`config.mk`:
```
export PLATFORM = asap7
export DESIGN_NAME = tqvp_prism_cfg_seq
export DESIGN_NICKNAME = d
export VERILOG_FILES = /design/src/rtl/prism_cfg_pkg.sv /design/src/rtl/prism_cfg_buf.sv /design/src/rtl/tqvp_prism_cfg_seq.sv
export SDC_FILE = /design/constraint.sdc
export NUM_CORES = 1
export LEC_CHECK = 0
export BUFFER_PORTS_ARGS = -buffer_cell BUFx4_ASAP7_75t_R
export CAP_MARGIN = 15
export CORE_AREA = 1 1 20 20.2
export CORNER = WC
export DETAILED_ROUTE_END_ITERATION = 16
export DIE_AREA = 0 0 21 21.2
export GPL_TIMING_DRIVEN = 0
export PLACE_DENSITY = 0.86
export SYNTH_ARGS = -nofsm -noshare
export SYNTH_HDL_FRONTEND = slang
export SYNTH_SLANG_ARGS = --single-unit
export TNS_END_PERCENT = 30
```
`constraint.sdc`:
```
# times in ps, capacitances in fF
create_clock -name clk -period 1200 [get_ports clk]
set_input_delay 180 -clock clk [delete_from_list [all_inputs] [get_ports clk]]
set_output_delay 180 -clock clk [all_outputs]
set_load 0.5 [all_outputs]
```
`src/rtl/prism_cfg_pkg.sv`:
```
// Shared types and constants for the PRISM configuration sequencer.
package prism_cfg_pkg;

    localparam int PRISM_AW   = 6;
    localparam int PRISM_DW   = 32;
    localparam int CFG_STRIDE = 4;

    typedef enum logic [2:0] {
        S_IDLE,
        S_HALT,
        S_WRITE,
        S_VERIFY,
        S_RUN_EN,
        S_ERROR
    } cfg_state_e;

endpackage

```
`src/rtl/prism_cfg_buf.sv`:
```
// Config word buffer: push-only register array with a fill count and an
// asynchronous read port addressed by the sequencer.
module prism_cfg_buf
    import prism_cfg_pkg::*;
#(
    parameter int DEPTH = 8,
    parameter int DW    = PRISM_DW,
    localparam int IW   = $clog2(DEPTH),
    localparam int CW   = IW + 1
)(
    input  logic          clk,
    input  logic          rst,
    input  logic          push,
    input  logic [DW-1:0] push_data,
    input  logic          clear,
    input  logic [IW-1:0] rd_idx,
    output logic [DW-1:0] rd_data,
    output logic [CW-1:0] count
);

    logic [DW-1:0] mem_reg [DEPTH];
    logic [CW-1:0] count_reg;

    always_ff @(posedge clk or posedge rst) begin
        if (rst) begin
            count_reg <= '0;
        end else if (clear) begin
            count_reg <= '0;
        end else if (push) begin
            count_reg <= count_reg + 1'b1;
        end
    end

    // Storage carries no reset; words beyond count are never consumed.
    always_ff @(posedge clk) begin
        if (push && !clear) begin
            mem_reg[count_reg[IW-1:0]] <= push_data;
        end
    end

    assign rd_data = mem_reg[rd_idx];
    assign count   = count_reg;

endmodule

```
`src/rtl/tqvp_prism_cfg_seq.sv`:
```
// PRISM configuration sequencer: halts PRISM, bursts buffered words into its
// config space, optionally reads them back, then releases it to run.
module tqvp_prism_cfg_seq
    import prism_cfg_pkg::*;
#(
    parameter int DEPTH    = 8,
    parameter int AW       = PRISM_AW,
    parameter int DW       = PRISM_DW,
    parameter int VERIFY   = 1,
    parameter int HALT_CYC = 2,
    localparam int IW      = $clog2(DEPTH),
    localparam int CW      = IW + 1
)(
    input  logic          clk,
    input  logic          rst,
    input  logic          wr_valid,
    input  logic [DW-1:0] wr_data,
    output logic          wr_ready,
    input  logic [AW-1:0] base_addr,
    input  logic          start,
    input  logic          abort,
    input  logic          clear_err,
    output logic [AW-1:0] debug_addr,
    output logic          debug_wr,
    output logic [DW-1:0] debug_wdata,
    input  logic [DW-1:0] debug_rdata,
    output logic          debug_reset,
    output logic          fsm_enable,
    output logic          busy,
    output logic          done,
    output logic          error,
    output logic [IW-1:0] err_idx,
    output logic [CW-1:0] count
);

    localparam int HW = $clog2(HALT_CYC + 1);

    cfg_state_e    state_reg, state_next;
    logic [IW-1:0] idx_reg, idx_next;
    logic [HW-1:0] halt_reg, halt_next;
    logic [AW-1:0] base_reg, base_next;
    logic [AW-1:0] debug_addr_reg;
    logic [DW-1:0] debug_wdata_reg;
    logic          debug_wr_reg, debug_wr_next;
    logic          debug_reset_reg, debug_reset_next;
    logic          fsm_enable_reg, fsm_enable_next;
    logic          busy_reg, busy_next;
    logic          done_reg, done_next;
    logic          error_reg, error_next;
    logic [IW-1:0] err_idx_reg, err_idx_next;
    logic          wr_ready_reg, wr_ready_next;

    logic          launch, issue, finish, last;
    logic          buf_push, buf_clear;
    logic [CW-1:0] buf_count, count_nx;
    logic [DW-1:0] buf_rd_data;

    prism_cfg_buf #(
        .DEPTH (DEPTH),
        .DW    (DW)
    ) u_buf (
        .clk       (clk),
        .rst       (rst),
        .push      (buf_push),
        .push_data (wr_data),
        .clear     (buf_clear),
        .rd_idx    (idx_next),
        .rd_data   (buf_rd_data),
        .count     (buf_count)
    );

    always_comb begin
        state_next       = state_reg;
        idx_next         = idx_reg;
        halt_next        = halt_reg;
        base_next        = base_reg;
        debug_wr_next    = 1'b0;
        debug_reset_next = debug_reset_reg;
        fsm_enable_next  = fsm_enable_reg;
        done_next        = 1'b0;
        error_next       = error_reg;
        err_idx_next     = err_idx_reg;
        launch           = 1'b0;
        issue            = 1'b0;
        finish           = 1'b0;
        last             = (CW'(idx_reg) == buf_count - CW'(1));

        if (abort) begin
            state_next       = S_IDLE;
            debug_reset_next = 1'b1;
            fsm_enable_next  = 1'b0;
            error_next       = 1'b0;
        end else begin
            case (state_reg)
                S_IDLE: begin
                    if (start && buf_count != '0) launch = 1'b1;
                end
                S_HALT: begin
                    if (halt_reg == '0) begin
                        state_next    = S_WRITE;
                        idx_next      = '0;
                        debug_wr_next = 1'b1;
                        issue         = 1'b1;
                    end else begin
                        halt_next = halt_reg - 1'b1;
                    end
                end
                S_WRITE: begin
                    if (last) begin
                        idx_next = '0;
                        if (VERIFY != 0) begin
                            state_next = S_VERIFY;
                            issue      = 1'b1;
                        end else begin
                            finish = 1'b1;
                        end
                    end else begin
                        idx_next      = idx_reg + 1'b1;
                        debug_wr_next = 1'b1;
                        issue         = 1'b1;
                    end
                end
                S_VERIFY: begin
                    // The expected word is still on debug_wdata from the issue step.
                    if (debug_rdata != debug_wdata_reg) begin
                        state_next   = S_ERROR;
                        error_next   = 1'b1;
                        err_idx_next = idx_reg;
                    end else if (last) begin
                        finish = 1'b1;
                    end else begin
                        idx_next = idx_reg + 1'b1;
                        issue    = 1'b1;
                    end
                end
                S_RUN_EN: state_next = S_IDLE;
                S_ERROR: begin
                    if (clear_err) begin
                        state_next = S_IDLE;
                        error_next = 1'b0;
                    end else if (start) begin
                        launch = 1'b1;
                    end
                end
                default: state_next = S_IDLE;
            endcase
        end

        if (launch) begin
            state_next       = S_HALT;
            base_next        = base_addr;
            idx_next         = '0;
            halt_next        = HW'(HALT_CYC - 1);
            error_next       = 1'b0;
            debug_reset_next = 1'b1;
            fsm_enable_next  = 1'b0;
        end
        if (finish) begin
            state_next       = S_RUN_EN;
            debug_reset_next = 1'b0;
            fsm_enable_next  = 1'b1;
            done_next        = 1'b1;
        end

        busy_next     = (state_next != S_IDLE);
        buf_clear     = abort || (state_reg == S_RUN_EN);
        buf_push      = wr_valid && wr_ready_reg;
        count_nx      = buf_clear ? '0 : (buf_push ? buf_count + 1'b1 : buf_count);
        wr_ready_next = (state_next == S_IDLE) && (count_nx < CW'(DEPTH));
    end

    always_ff @(posedge clk or posedge rst) begin
        if (rst) begin
            state_reg       <= S_IDLE;
            idx_reg         <= '0;
            halt_reg        <= '0;
            base_reg        <= '0;
            debug_addr_reg  <= '0;
            debug_wdata_reg <= '0;
            debug_wr_reg    <= 1'b0;
            debug_reset_reg <= 1'b0;
            fsm_enable_reg  <= 1'b0;
            busy_reg        <= 1'b0;
            done_reg        <= 1'b0;
            error_reg       <= 1'b0;
            err_idx_reg     <= '0;
            wr_ready_reg    <= 1'b1;
        end else begin
            state_reg       <= state_next;
            idx_reg         <= idx_next;
            halt_reg        <= halt_next;
            base_reg        <= base_next;
            debug_wr_reg    <= debug_wr_next;
            debug_reset_reg <= debug_reset_next;
            fsm_enable_reg  <= fsm_enable_next;
            busy_reg        <= busy_next;
            done_reg        <= done_next;
            error_reg       <= error_next;
            err_idx_reg     <= err_idx_next;
            wr_ready_reg    <= wr_ready_next;
            if (issue) begin
                debug_addr_reg  <= base_next + AW'(CFG_STRIDE * int'(idx_next));
                debug_wdata_reg <= buf_rd_data;
            end
        end
    end

    assign wr_ready    = wr_ready_reg;
    assign debug_addr  = debug_addr_reg;
    assign debug_wr    = debug_wr_reg;
    assign debug_wdata = debug_wdata_reg;
    assign debug_reset = debug_reset_reg;
    assign fsm_enable  = fsm_enable_reg;
    assign busy        = busy_reg;
    assign done        = done_reg;
    assign error       = error_reg;
    assign err_idx     = err_idx_reg;
    assign count       = buf_count;

endmodule

```
==> out/results.md, run 1 <==
| Quantity | Reported | Unit |
|:---|:---|:---|
| Critical Path Most Common Cell | BUFx3_ASAP7_75t_R | - |
| M2 track demand over resource in global routing | 35.3 | % |
| Sequential area share after synthesis | 43.1 | % |
| Relative contribution of combinational cells to total power | 39.6 | % |
| Max FFs per register | 256 | - |
| Die span in x | 21 | um |
| Endpoint of the worst register-to-register path | debug_addr[4] | - |
| Number of cells on the worst reg-to-reg path | 14 | - |
| Final HPWL from detailed placement | 4120 | um |
| Post-layout nets | 1,946 | - |
| Part of the power in registers | 42.1 | % |
| Final-report setup violation count | 0 | - |
| Leading post-synthesis cells by cell area | DFFHQNx1_ASAP7_75t_R 32%, AO21x1_ASAP7_75t_R 13%, DFFASRHQNx1_ASAP7_75t_R 11% | - |
| Routed wire length per instance | 2.91 | um |
| Count of final max-slew check failures | 0 | - |
| Async set-or-reset flop fraction in the synthesized netlist | 20.5 | % |
| Period minus WS final | 905 | ps |
| Area added between synthesis and finish | 13.1 | % |
| Maximum VDD drop | 1.70 | mV |
| Slew of the pin with the lowest slew margin | 121 | ps |
| CTS resizes | 0 | - |
| Yosys top cell by area | DFFHQNx1_ASAP7_75t_R | - |
| Post-Route Utilization | 73.0 | % |
| Post-synthesis cell count | 1,633 | - |
| Most common library cell in the layout ignoring fill and taps | AO21x1_ASAP7_75t_R | - |
| Upper clock frequency limit | 1100 | MHz |
| #FFs+latches synth | 322 | - |
| Reg2Reg Setup Slack | 295 | ps |
| Total via count after detailed routing | 16,853 | - |
| Crit path arrival time | 1017 | ps |
| Input/output buffers | 127 | - |
| Clock tree from TritonCTS | built | - |
| Yosys top cell area share | 32.3 | % |
| Slowest cell on the critical path | DFFASRHQNx1_ASAP7_75t_R | - |
| Crit path buf inv count | 4 | - |
| Drt pass-1 iters | 4 | - |
| Htree depth | 2 | - |
| Maximum single-stage delay on the critical path | 129 | ps |
| CP required | 1312 | ps |
| Clk sink count | 322 | - |
| First-pass GRT wire length | 8670 | um |
| Full die area | 445 | um^2 |
| Reg-to-Reg Start | debug_wdata[7] | - |
| Number of fill cells | 1,777 | - |
| Setup repair after global routing missed its margin | no | - |
| Overflow after GRT | 0 | - |
| Top Ports | 128 | - |
| Average size of a mapped cell | 0.142 | um^2 |
| Outcome | completed | - |
| Number of buffers inserted to repair setup after CTS | 0 | - |
| M3 Track Usage GR | 32.5 | % |
| Die boundary height | 21.2 | um |
| Placeable Area | 358 | um^2 |
| Type of destination of the critical path | flop | - |
| Worst slew margin | 62.2 | % |
| Synth Flop Type | DFFHQNx1_ASAP7_75t_R | - |
| CTS clock-pin slew for the worst setup and hold paths | 24 | ps |
| Global routing M4 resource utilization | 5.39 | % |
| Switching share of power | 30.9 | % |
| Classification of the worst setup path | flop to flop | - |
| Sw power | 0.000342 | W |
| Min-delay worst type | input pin to async pin | - |
| Post-Syn Area | 231 | um^2 |
| Worst path cell trace | XNOR2x2 > OR4x1 > OR4x1 > OA21x2 > OR5x1 > BUFx3 > AND3x1 > INVx2 > BUFx3 > BUFx3 > FAx1 > XOR2x2 > XNOR2x2 > AO21x1 | - |
| Antenna-violating nets left | 0 | - |
| Max-cap violation count | 0 | - |
| Number of buffers inserted for hold repair after clock tree synthesis | 0 | - |
| Diodes inserted | 0 | - |
| Final hold violation count | 0 | - |
| Clock network latency to the later pin of the worst-skew pair | 144 | ps |
| Crit-path max FO | 11 | - |
| Number of DRC markers after the initial detailed-route iteration | 479 | - |
| Vias in the first global route | 15,326 | - |
| Clock share of power | 18.3 | % |
| Placement Rows | 70 | - |
| Post-Route Skew | 11.7 | ps |
| Initial Utilization | 64.6 | % |
| Total clock buffers created by CTS | 40 | - |
| Critical path's top delay family | simple AND/OR/NAND/NOR gates | - |
| Highest-count cells in the layout ignoring fill and taps | 339 x AO21x1_ASAP7_75t_R, 271 x NOR2x1_ASAP7_75t_R, 256 x DFFHQNx1_ASAP7_75t_R, 135 x BUFx2_ASAP7_75t_R, 133 x BUFx4_ASAP7_75t_R | - |
| Setup crit start kind | flop | - |
| Proportion of layout cells with a drive suffix above 1 | 33.3 | % |
| Global-route usage over all layers | 15.7 | % |
| Post-synth cell types | 35 | - |
| Pwr Total | 0.00111 | W |
| Layer with the highest usage | M2 | - |
| RD Place Congestion | 0.625 | - |
| Final clock period utilization by the worst path | 75.4 | % |
| Number of DRC violations after detailed routing | 0 | - |
| Overall routed net length | 5930 | um |
| Root buf cell | BUFx4_ASAP7_75t_R | - |
| Routed via count divided by cell count | 8.27 | - |
| Internal cell power | 0.000760 | W |
| Buffer levels on the longest clock path | 3 | - |
| LEAKAGE | 3060 | nW |
| Largest net degree at the start of global routing | 28 | - |
| PD cells | 4220 | nW/um^2 |
| Aggregate negative setup slack | 0 | ps |
| Ys Warns | 1 | - |
==> routing by layer <==
| metal | vias to the layer above | routed length (um) |
|---|---|---|
| M5 | 4 | 208 |
| M7 | - | 0 |
| M2 | 9032 | 1840 |
| M6 | 0 | 2 |
| M1 | 6055 | - |
| M4 | 174 | 996 |
| M3 | 1588 | 2880 |
==> stage by stage <==
step | area, um^2 | hold WS, ps | std cells | worst slack, ps
after floorplan | 234 | 81.2 | 1698 | 374
after global placement | 251 | 84.9 | 1965 | 247
after detailed placement | 252 | 86.5 | 1967 | 242
after CTS | 262 | 63.7 | 2037 | 300
after global routing | 262 | 61.5 | 2037 | 276
final | 262 | 65.4 | 2037 | 295
==> kinds of logic (layout without fill, tap and decap cells) <==
family	count (synthesis)	in the layout	synth area share, %
AO/OA/AOI/OAI	525	525	26.3
AND/OR/NAND/NOR	508	508	19.9
flip-flops	322	322	43.1
buffers and inverters	206	405	5.81
XOR/XNOR	69	69	4.78
adder cells (fa/ha/maj)	2	2	0.145
other	1	66	0.0189
==> synth_stat cells (33+ instances only) <==
master / count
AO21x1_ASAP7_75t_R: 339
NOR2x1_ASAP7_75t_R: 271
DFFHQNx1_ASAP7_75t_R: 256
BUFx2_ASAP7_75t_R: 121
AND4x1_ASAP7_75t_R: 83
AND2x2_ASAP7_75t_R: 76
DFFASRHQNx1_ASAP7_75t_R: 66
OA211x2_ASAP7_75t_R: 66
INVx1_ASAP7_75t_R: 65
AO211x2_ASAP7_75t_R: 63
XNOR2x2_ASAP7_75t_R: 35
XOR2x2_ASAP7_75t_R: 34
AOI211x1_ASAP7_75t_R: 33
==> how the worst max path moves through the flow <==
stage | from | end | cells after the start
2_1_floorplan | debug_rdata[14] | debug_addr[4] | 14
3_3_place_gp | debug_rdata[14] | debug_addr[4] | 15
3_5_place_dp | debug_rdata[14] | debug_addr[4] | 15
4_1_cts | debug_wdata[1] | debug_addr[4] | 14
5_1_grt | debug_wdata[29] | debug_addr[4] | 14
6_report | debug_wdata[7] | debug_addr[4] | 14
==> power groups by stage <==
stage	registers, W	clock network (W)	logic [W]
6_report	0.000466	0.000202	0.000437
5_1_grt	0.000470	0.000209	0.000452
4_1_cts	0.000465	0.000200	0.000432
3_5_place_dp	0.000472	0	0.000430
3_3_place_gp	0.000471	0	0.000423
2_1_floorplan	0.000459	0	0.000348
==> final cells by class <==
class,instances,area (um^2),share of cell area [%]
Buffer,138,10.4,3.99
Sequential cell,322,99.7,38.1
Tap cell,140,4.08,1.56
Clock inverter,3,0.219,0.0836
Inverter,68,3.05,1.16
Tie cell,66,2.89,1.10
Clock buffer,67,9.48,3.62
Timing Repair Buffer,129,13.6,5.20
Multi-Input combinational cell,1104,118,45.2
Power figures use the tool's default switching activity.
==> inputs of run 2 (changes only) <==
- CORE_AREA: 1 1 20 20.2 -> 1 1 21.7 21.9
- DIE_AREA: 0 0 21 21.2 -> 0 0 22.7 22.9
- PLACE_DENSITY: 0.86 -> 0.78
- clock period: 1200 -> 820 ps (I/O delays scaled with it)
==> run 2 against run 1 <==
Net effect: non-clock buffer count rose by 24; fmax grew 13%; utilization shrank 11 points; first-iteration DRC count shrank 25%; count of clock-buffer cells in the layout down 1; die area grew 17%; cell area is 1.3% higher; combinational power rose by 53%; critical path type unchanged; critical endpoint is now debug_wdata[14]; largest power group unchanged; highest routed layer is now M7.
==> out/results.md, run 2 (same netlist as run 1, synthesis figures left out) <==
| Quantity | Reported | Unit |
|:---|:---|:---|
| Outcome | completed | - |
| Period minus WS final | 800 | ps |
| Maximum VDD drop | 2.73 | mV |
| Antenna-violating nets left | 0 | - |
| Max FFs per register | 256 | - |
| Diodes inserted | 0 | - |
| Number of DRC markers after the initial detailed-route iteration | 358 | - |
| Die boundary height | 22.9 | um |
| Wire length on M2 | 2050 | um |
| Vias in the first global route | 15,373 | - |
| Reg-to-Reg Start | debug_wdata[5] | - |
| Post-layout nets | 1,970 | - |
| Total clock buffers created by CTS | 40 | - |
| Crit-path max FO | 10 | - |
| Endpoint of the worst register-to-register path | debug_wdata[14] | - |
| Final hold violation count | 0 | - |
| Die span in x | 22.7 | um |
| CP required | 927 | ps |
| Setup crit start kind | flop | - |
| Crit path arrival time | 907 | ps |
| Count of final max-slew check failures | 0 | - |
| Classification of the worst setup path | flop to flop | - |
| Input/output buffers | 127 | - |
| Max-cap violation count | 0 | - |
| Post-Route Skew | 13.8 | ps |
| Routed via count divided by cell count | 8.25 | - |
| Crit path to | debug_wdata[14] | - |
| Proportion of layout cells with a drive suffix above 1 | 34.4 | % |
| Top Ports | 128 | - |
| Clock tree from TritonCTS | built | - |
| Placement Rows | 77 | - |
| Post-Route Utilization | 61.8 | % |
| Clk sink count | 322 | - |
| Overflow after GRT | 0 | - |
| Full die area | 520 | um^2 |
| Worst slew margin | 61.3 | % |
| M4 WL | 1040 | um |
| Highest-count cells in the layout ignoring fill and taps | 339 x AO21x1_ASAP7_75t_R, 271 x NOR2x1_ASAP7_75t_R, 256 x DFFHQNx1_ASAP7_75t_R, 139 x BUFx2_ASAP7_75t_R, 132 x BUFx4_ASAP7_75t_R | - |
| Number of DRC violations after detailed routing | 0 | - |
| Worst slack at placement | -98.4 | ps |
| Final-report setup violation count | 0 | - |
| First-pass GRT wire length | 9110 | um |
| Total via count after detailed routing | 17,139 | - |
| Upper clock frequency limit | 1250 | MHz |
| PD cells | 6200 | nW/um^2 |
| Worst Slack Setup Final | 20.0 | ps |
| Final clock period utilization by the worst path | 97.6 | % |
| Placeable Area | 429 | um^2 |
| Most common library cell in the layout ignoring fill and taps | AO21x1_ASAP7_75t_R | - |
| WHS Path Cells | 2 | - |
| Number of fill cells | 2,145 | - |
| Slew of the pin with the lowest slew margin | 124 | ps |
| Drt pass-1 iters | 3 | - |
| Initial Utilization | 53.9 | % |
| Reg2Reg Setup Slack | 20 | ps |
| Final worst hold slack | 22.6 | ps |
| Buffer levels on the longest clock path | 3 | - |
| Area added between synthesis and finish | 14.5 | % |
| Overall routed net length | 6360 | um |
| M3 routed WL | 3080 | um |
| CTS clock-pin slew for the worst setup and hold paths | 23 | ps |
| Number of cells on the worst reg-to-reg path | 13 | - |
| LEAKAGE | 3150 | nW |
| RD Place Congestion | 0.616 | - |
| Root buf cell | BUFx4_ASAP7_75t_R | - |
| Type of destination of the critical path | flop | - |
| Routed wire length per instance | 3.06 | um |
| Final HPWL from detailed placement | 4300 | um |
| Min-delay worst type | input pin to flop | - |
| Htree depth | 2 | - |
| Worst setup path startpoint | debug_wdata[5] | - |
| Largest net degree at the start of global routing | 21 | - |
| Global-route usage over all layers | 14.4 | % |
| Clock network latency to the later pin of the worst-skew pair | 152 | ps |
[run 2: cell types whose count changed in the layout (fill, tap and decap cells not counted), moves of 2 or more]
cell | previous run | this run
BUFx3_ASAP7_75t_R | 15 | 22
BUFx6f_ASAP7_75t_R | 2 | 8
INVx3_ASAP7_75t_R | 2 | 8
BUFx4f_ASAP7_75t_R | 8 | 13
BUFx12f_ASAP7_75t_R | 0 | 4
BUFx2_ASAP7_75t_R | 135 | 139
BUFx16f_ASAP7_75t_R | 2 | 0
[run 2: per-layer routing]
metal / GRT usage, % / up-vias / share of wire (%)
M1: - / 6105 / -
M2: 32.4 / 9363 / 32
M3: 29.2 / 1498 / 48
M4: 5.41 / 164 / 16
M5: 3.42 / 6 / 3.0
M6: 0 / 3 / 0.031
M7: 0.0641 / - / 0.063
[run 2: power breakdown]
part           internal [W]  total [W]  switching (W)  leakage, nW
clock network      0.000162   0.000296       0.000133          171
registers          0.000575   0.000678       0.000102          993
logic              0.000389   0.000668       0.000277         1980
total               0.00113    0.00164       0.000513         3150
[run 2: area by class of cell]
type / instances / area, um^2 / area share [%]
plain buffers: 138 / 11.3 / 4.27
tie cells: 66 / 2.89 / 1.09
inverters: 68 / 3.06 / 1.16
multi-input cells: 1104 / 118 / 44.6
well taps: 154 / 4.49 / 1.70
repair buffers: 153 / 15.7 / 5.91
clock buffers: 66 / 9.24 / 3.49
flip-flops and latches: 322 / 99.7 / 37.6
clock inverters: 6 / 0.437 / 0.165
[run 2: worst min path at each step]
stage                 start            end  slack (ps)
2_1_floorplan   debug_reset    debug_reset          81
3_3_place_gp    debug_reset    debug_reset          85
3_5_place_dp    debug_reset    debug_reset          87
4_1_cts                 rst  debug_addr[3]         0.2
5_1_grt        base_addr[1]    base_reg[1]          11
6_report       base_addr[1]    base_reg[1]          23
[run 2: critical path, cell delays in order (launching register included)]
cell	delay, ps
DFFASRHQNx1_ASAP7_75t_R	129
XNOR2x2_ASAP7_75t_R	73
OR4x1_ASAP7_75t_R	55
OR4x1_ASAP7_75t_R	80
OR4x1_ASAP7_75t_R	74
OA21x2_ASAP7_75t_R	44
BUFx4f_ASAP7_75t_R	36
AOI21x1_ASAP7_75t_R	38
INVx2_ASAP7_75t_R	33
BUFx12f_ASAP7_75t_R	37
BUFx6f_ASAP7_75t_R	35
AO21x1_ASAP7_75t_R	37
OA211x2_ASAP7_75t_R	50
AOI211x1_ASAP7_75t_R	28
[run 2: stage by stage]
stage | area (um^2) | cells | power [W] | TNS, ps
CTS | 264 | 2068 | 0.00162 | 0
global route | 265 | 2077 | 0.00169 | -0.827
global placement | 252 | 1979 | 0.00131 | -805
finish | 265 | 2077 | 0.00164 | 0
detailed placement | 252 | 1982 | 0.00132 | -977
floorplan | 234 | 1698 | 0.00118 | 0
[run 2: repair_timing]
action,in CTS,in global routing
setup endpoints to repair,34,33
gates resized for setup,11,22
hold buffers,0,1
setup buffers,14,8
pin swaps,6,9
hold endpoints to repair,0,15
==> inputs of run 3 (changes only) <==
- CORE_AREA: 1 1 21.7 21.9 -> 1 1 26.9 27.1
- DIE_AREA: 0 0 22.7 22.9 -> 0 0 27.9 28.1
- PLACE_DENSITY: 0.78 -> not set
- TNS_END_PERCENT: 30 -> not set
==> run 3 against run 2 <==
Net effect: hold slack worse by 13 ps; first-iteration DRC count is 9.2% higher; utilization decreased by 22 points; register-to-register slack worse by 3 ps; power up 0.16%; non-clock buffer count fell by 1; critical endpoint is now debug_addr[3]; largest cell class unchanged; largest power group unchanged; highest routed layer is now M5.
==> out/results.md, run 3 (same netlist as run 1, synthesis figures left out) <==
| Quantity | Reported | Unit |
|:---|:---|:---|
| Outcome | completed | - |
| Full die area | 784 | um^2 |
| Die boundary height | 28.1 | um |
| Overflow after GRT | 0 | - |
| First-pass GRT wire length | 9530 | um |
| LEAKAGE | 3200 | nW |
| Period minus WS final | 803 | ps |
| Crit path arrival time | 895 | ps |
| Reg2Reg Setup Slack | 17 | ps |
| Part of the power in registers | 41.4 | % |
| Max-cap violation count | 0 | - |
| Total clock buffers created by CTS | 20 | - |
| Final HPWL from detailed placement | 4680 | um |
| Most common library cell in the layout ignoring fill and taps | AO21x1_ASAP7_75t_R | - |
| Min-delay worst type | input pin to async pin | - |
| Largest net degree at the start of global routing | 33 | - |
| Placeable Area | 670 | um^2 |
| Crit-path max FO | 4 | - |
| Area added between synthesis and finish | 15.5 | % |
| Slowest cell on the critical path | DFFASRHQNx1_ASAP7_75t_R | - |
| Final clock period utilization by the worst path | 97.9 | % |
| Clock tree from TritonCTS | built | - |
| Highest-count cells in the layout ignoring fill and taps | 339 x AO21x1_ASAP7_75t_R, 270 x NOR2x1_ASAP7_75t_R, 256 x DFFHQNx1_ASAP7_75t_R, 127 x BUFx4_ASAP7_75t_R, 114 x BUFx2_ASAP7_75t_R | - |
| Post-Route Skew | 13.6 | ps |
| Classification of the worst setup path | flop to flop | - |
| Worst Slack Setup Final | 17.3 | ps |
| Final worst hold slack | 9.36 | ps |
| Total via count after detailed routing | 16,904 | - |
| Htree depth | 1 | - |
| Worst slack at placement | -114 | ps |
| Maximum single-stage delay on the critical path | 113 | ps |
| Sw power | 0.000517 | W |
| Max FFs per register | 256 | - |
| Slew of the pin with the lowest slew margin | 135 | ps |
| Final-report setup violation count | 0 | - |
| Routed via count divided by cell count | 7.95 | - |
| Initial Utilization | 34.5 | % |
| Routed wire length per instance | 3.20 | um |
| Internal cell power | 0.00112 | W |
| Count of final max-slew check failures | 0 | - |
| PD cells | 6160 | nW/um^2 |
| Type of destination of the critical path | flop | - |
| Reg-to-Reg Start | debug_wdata[11] | - |
| Placement Rows | 96 | - |
| Clock network latency to the later pin of the worst-skew pair | 132 | ps |
| Critical path's top delay family | simple AND/OR/NAND/NOR gates | - |
| Switching share of power | 31.4 | % |
| Clock share of power | 17.5 | % |
| Relative contribution of combinational cells to total power | 41.1 | % |
| Number of DRC violations after detailed routing | 0 | - |
| Maximum VDD drop | 2.26 | mV |
| RD Place Congestion | 0.579 | - |
| Final hold violation count | 0 | - |
| Vias in the first global route | 14,677 | - |
| Endpoint of the worst register-to-register path | debug_addr[3] | - |
| Input/output buffers | 127 | - |
| Buffer levels on the longest clock path | 3 | - |
| Diodes inserted | 0 | - |
| Crit path buf inv count | 4 | - |
| Overall routed net length | 6800 | um |
| Clk sink count | 322 | - |
| Antenna-violating nets left | 0 | - |
| Number of DRC markers after the initial detailed-route iteration | 391 | - |
| Post-Route Utilization | 39.8 | % |
| Die span in x | 27.9 | um |
| Setup repair after global routing missed its margin | yes | - |
| CTS clock-pin slew for the worst setup and hold paths | 25 | ps |
| Root buf cell | BUFx8_ASAP7_75t_R | - |
| Number of fill cells | 3,171 | - |
| Worst slew margin | 57.9 | % |
| Setup crit start kind | flop | - |
| Drt pass-1 iters | 6 | - |
| Global-route usage over all layers | 10.1 | % |
| Post-layout nets | 1,949 | - |
| Upper clock frequency limit | 1250 | MHz |
| Worst path cell trace | XNOR2x2 > OR4x1 > OR4x1 > OA21x2 > OR5x1 > BUFx6f > AND3x4 > INVx4 > BUFx6f > BUFx12f > FAx1 > NAND2x1 > OA21x2 | - |
| Proportion of layout cells with a drive suffix above 1 | 33.2 | % |
| CP required | 912 | ps |
| Top Ports | 128 | - |
| Number of cells on the worst reg-to-reg path | 13 | - |
[run 3: cell type report]
| cell class | count | area [um^2] | share of cell area, % |
|---|---|---|---|
| multi-input combinational | 1104 | 118 | 44.3 |
| sequential | 322 | 99.7 | 37.3 |
| timing repair buffer | 153 | 15.7 | 5.86 |
| buffer | 137 | 12.2 | 4.57 |
| clock buffer | 29 | 7.60 | 2.84 |
| tap | 241 | 7.03 | 2.63 |
| inverter | 68 | 3.09 | 1.16 |
| tie | 66 | 2.89 | 1.08 |
| clock inverter | 7 | 0.598 | 0.224 |
[run 3: timing repair]
item,CTS,global route
pin swaps,10,12
hold endpoints to repair,0,0
endpoints found under the setup margin,35,34
gates resized for setup,25,52
hold buffers,0,0
setup buffers,16,8
[run 3: worst register-to-register path, delay by kind of cell, from the launching register on]
family	cells	stage delay, ps
buffers and inverters	4	101
adder cells (fa/ha/maj)	1	82
XOR/XNOR	1	68
flip-flops	1	113
AO/OA/AOI/OAI	2	88
AND/OR/NAND/NOR	5	314
[run 3: per-stage QoR]
step / TNS (ps) / total power, W / instance area, um^2 / instances
2_1_floorplan: 0 / 0.00118 / 234 / 1698
3_3_place_gp: -1615 / 0.00132 / 254 / 2066
3_5_place_dp: -1736 / 0.00133 / 255 / 2068
4_1_cts: 0 / 0.00163 / 265 / 2119
5_1_grt: -111 / 0.00169 / 267 / 2127
6_report: 0 / 0.00164 / 267 / 2127
[run 3: power by group through the flow]
stage | Combinational (W) | Clock (W) | Sequential, W
global placement | 0.000629 | 0 | 0.000695
detailed placement | 0.000635 | 0 | 0.000696
global route | 0.000702 | 0.000300 | 0.000689
finish | 0.000675 | 0.000288 | 0.000681
CTS | 0.000658 | 0.000289 | 0.000683
floorplan | 0.000509 | 0 | 0.000671
[run 3: how the worst max path moves through the flow]
| stage | startpoint | end | slack [ps] | cells after the start |
|---|---|---|---|---|
| after global routing | debug_wdata[1] | debug_addr[4] | -9 | 14 |
| after floorplan | debug_rdata[14] | debug_addr[4] | 51 | 14 |
| after CTS | debug_wdata[1] | debug_wdata[16] | 0.1 | 11 |
| after global placement | debug_rdata[27] | debug_addr[4] | -113 | 15 |
| final | debug_wdata[11] | debug_addr[3] | 17 | 13 |
| after detailed placement | debug_rdata[27] | debug_addr[4] | -114 | 15 |
[run 3: layer usage]
| layer | track usage (%) | wire length, um | up-vias |
|---|---|---|---|
| M4 | 3.00 | 784 | 124 |
| M2 | 24.9 | 2690 | 9543 |
| M5 | 1.73 | 165 | 0 |
| M7 | 0 | 0 | - |
| M6 | 0 | 0 | 0 |
| M1 | - | - | 6047 |
| M3 | 19.8 | 3160 | 1190 |
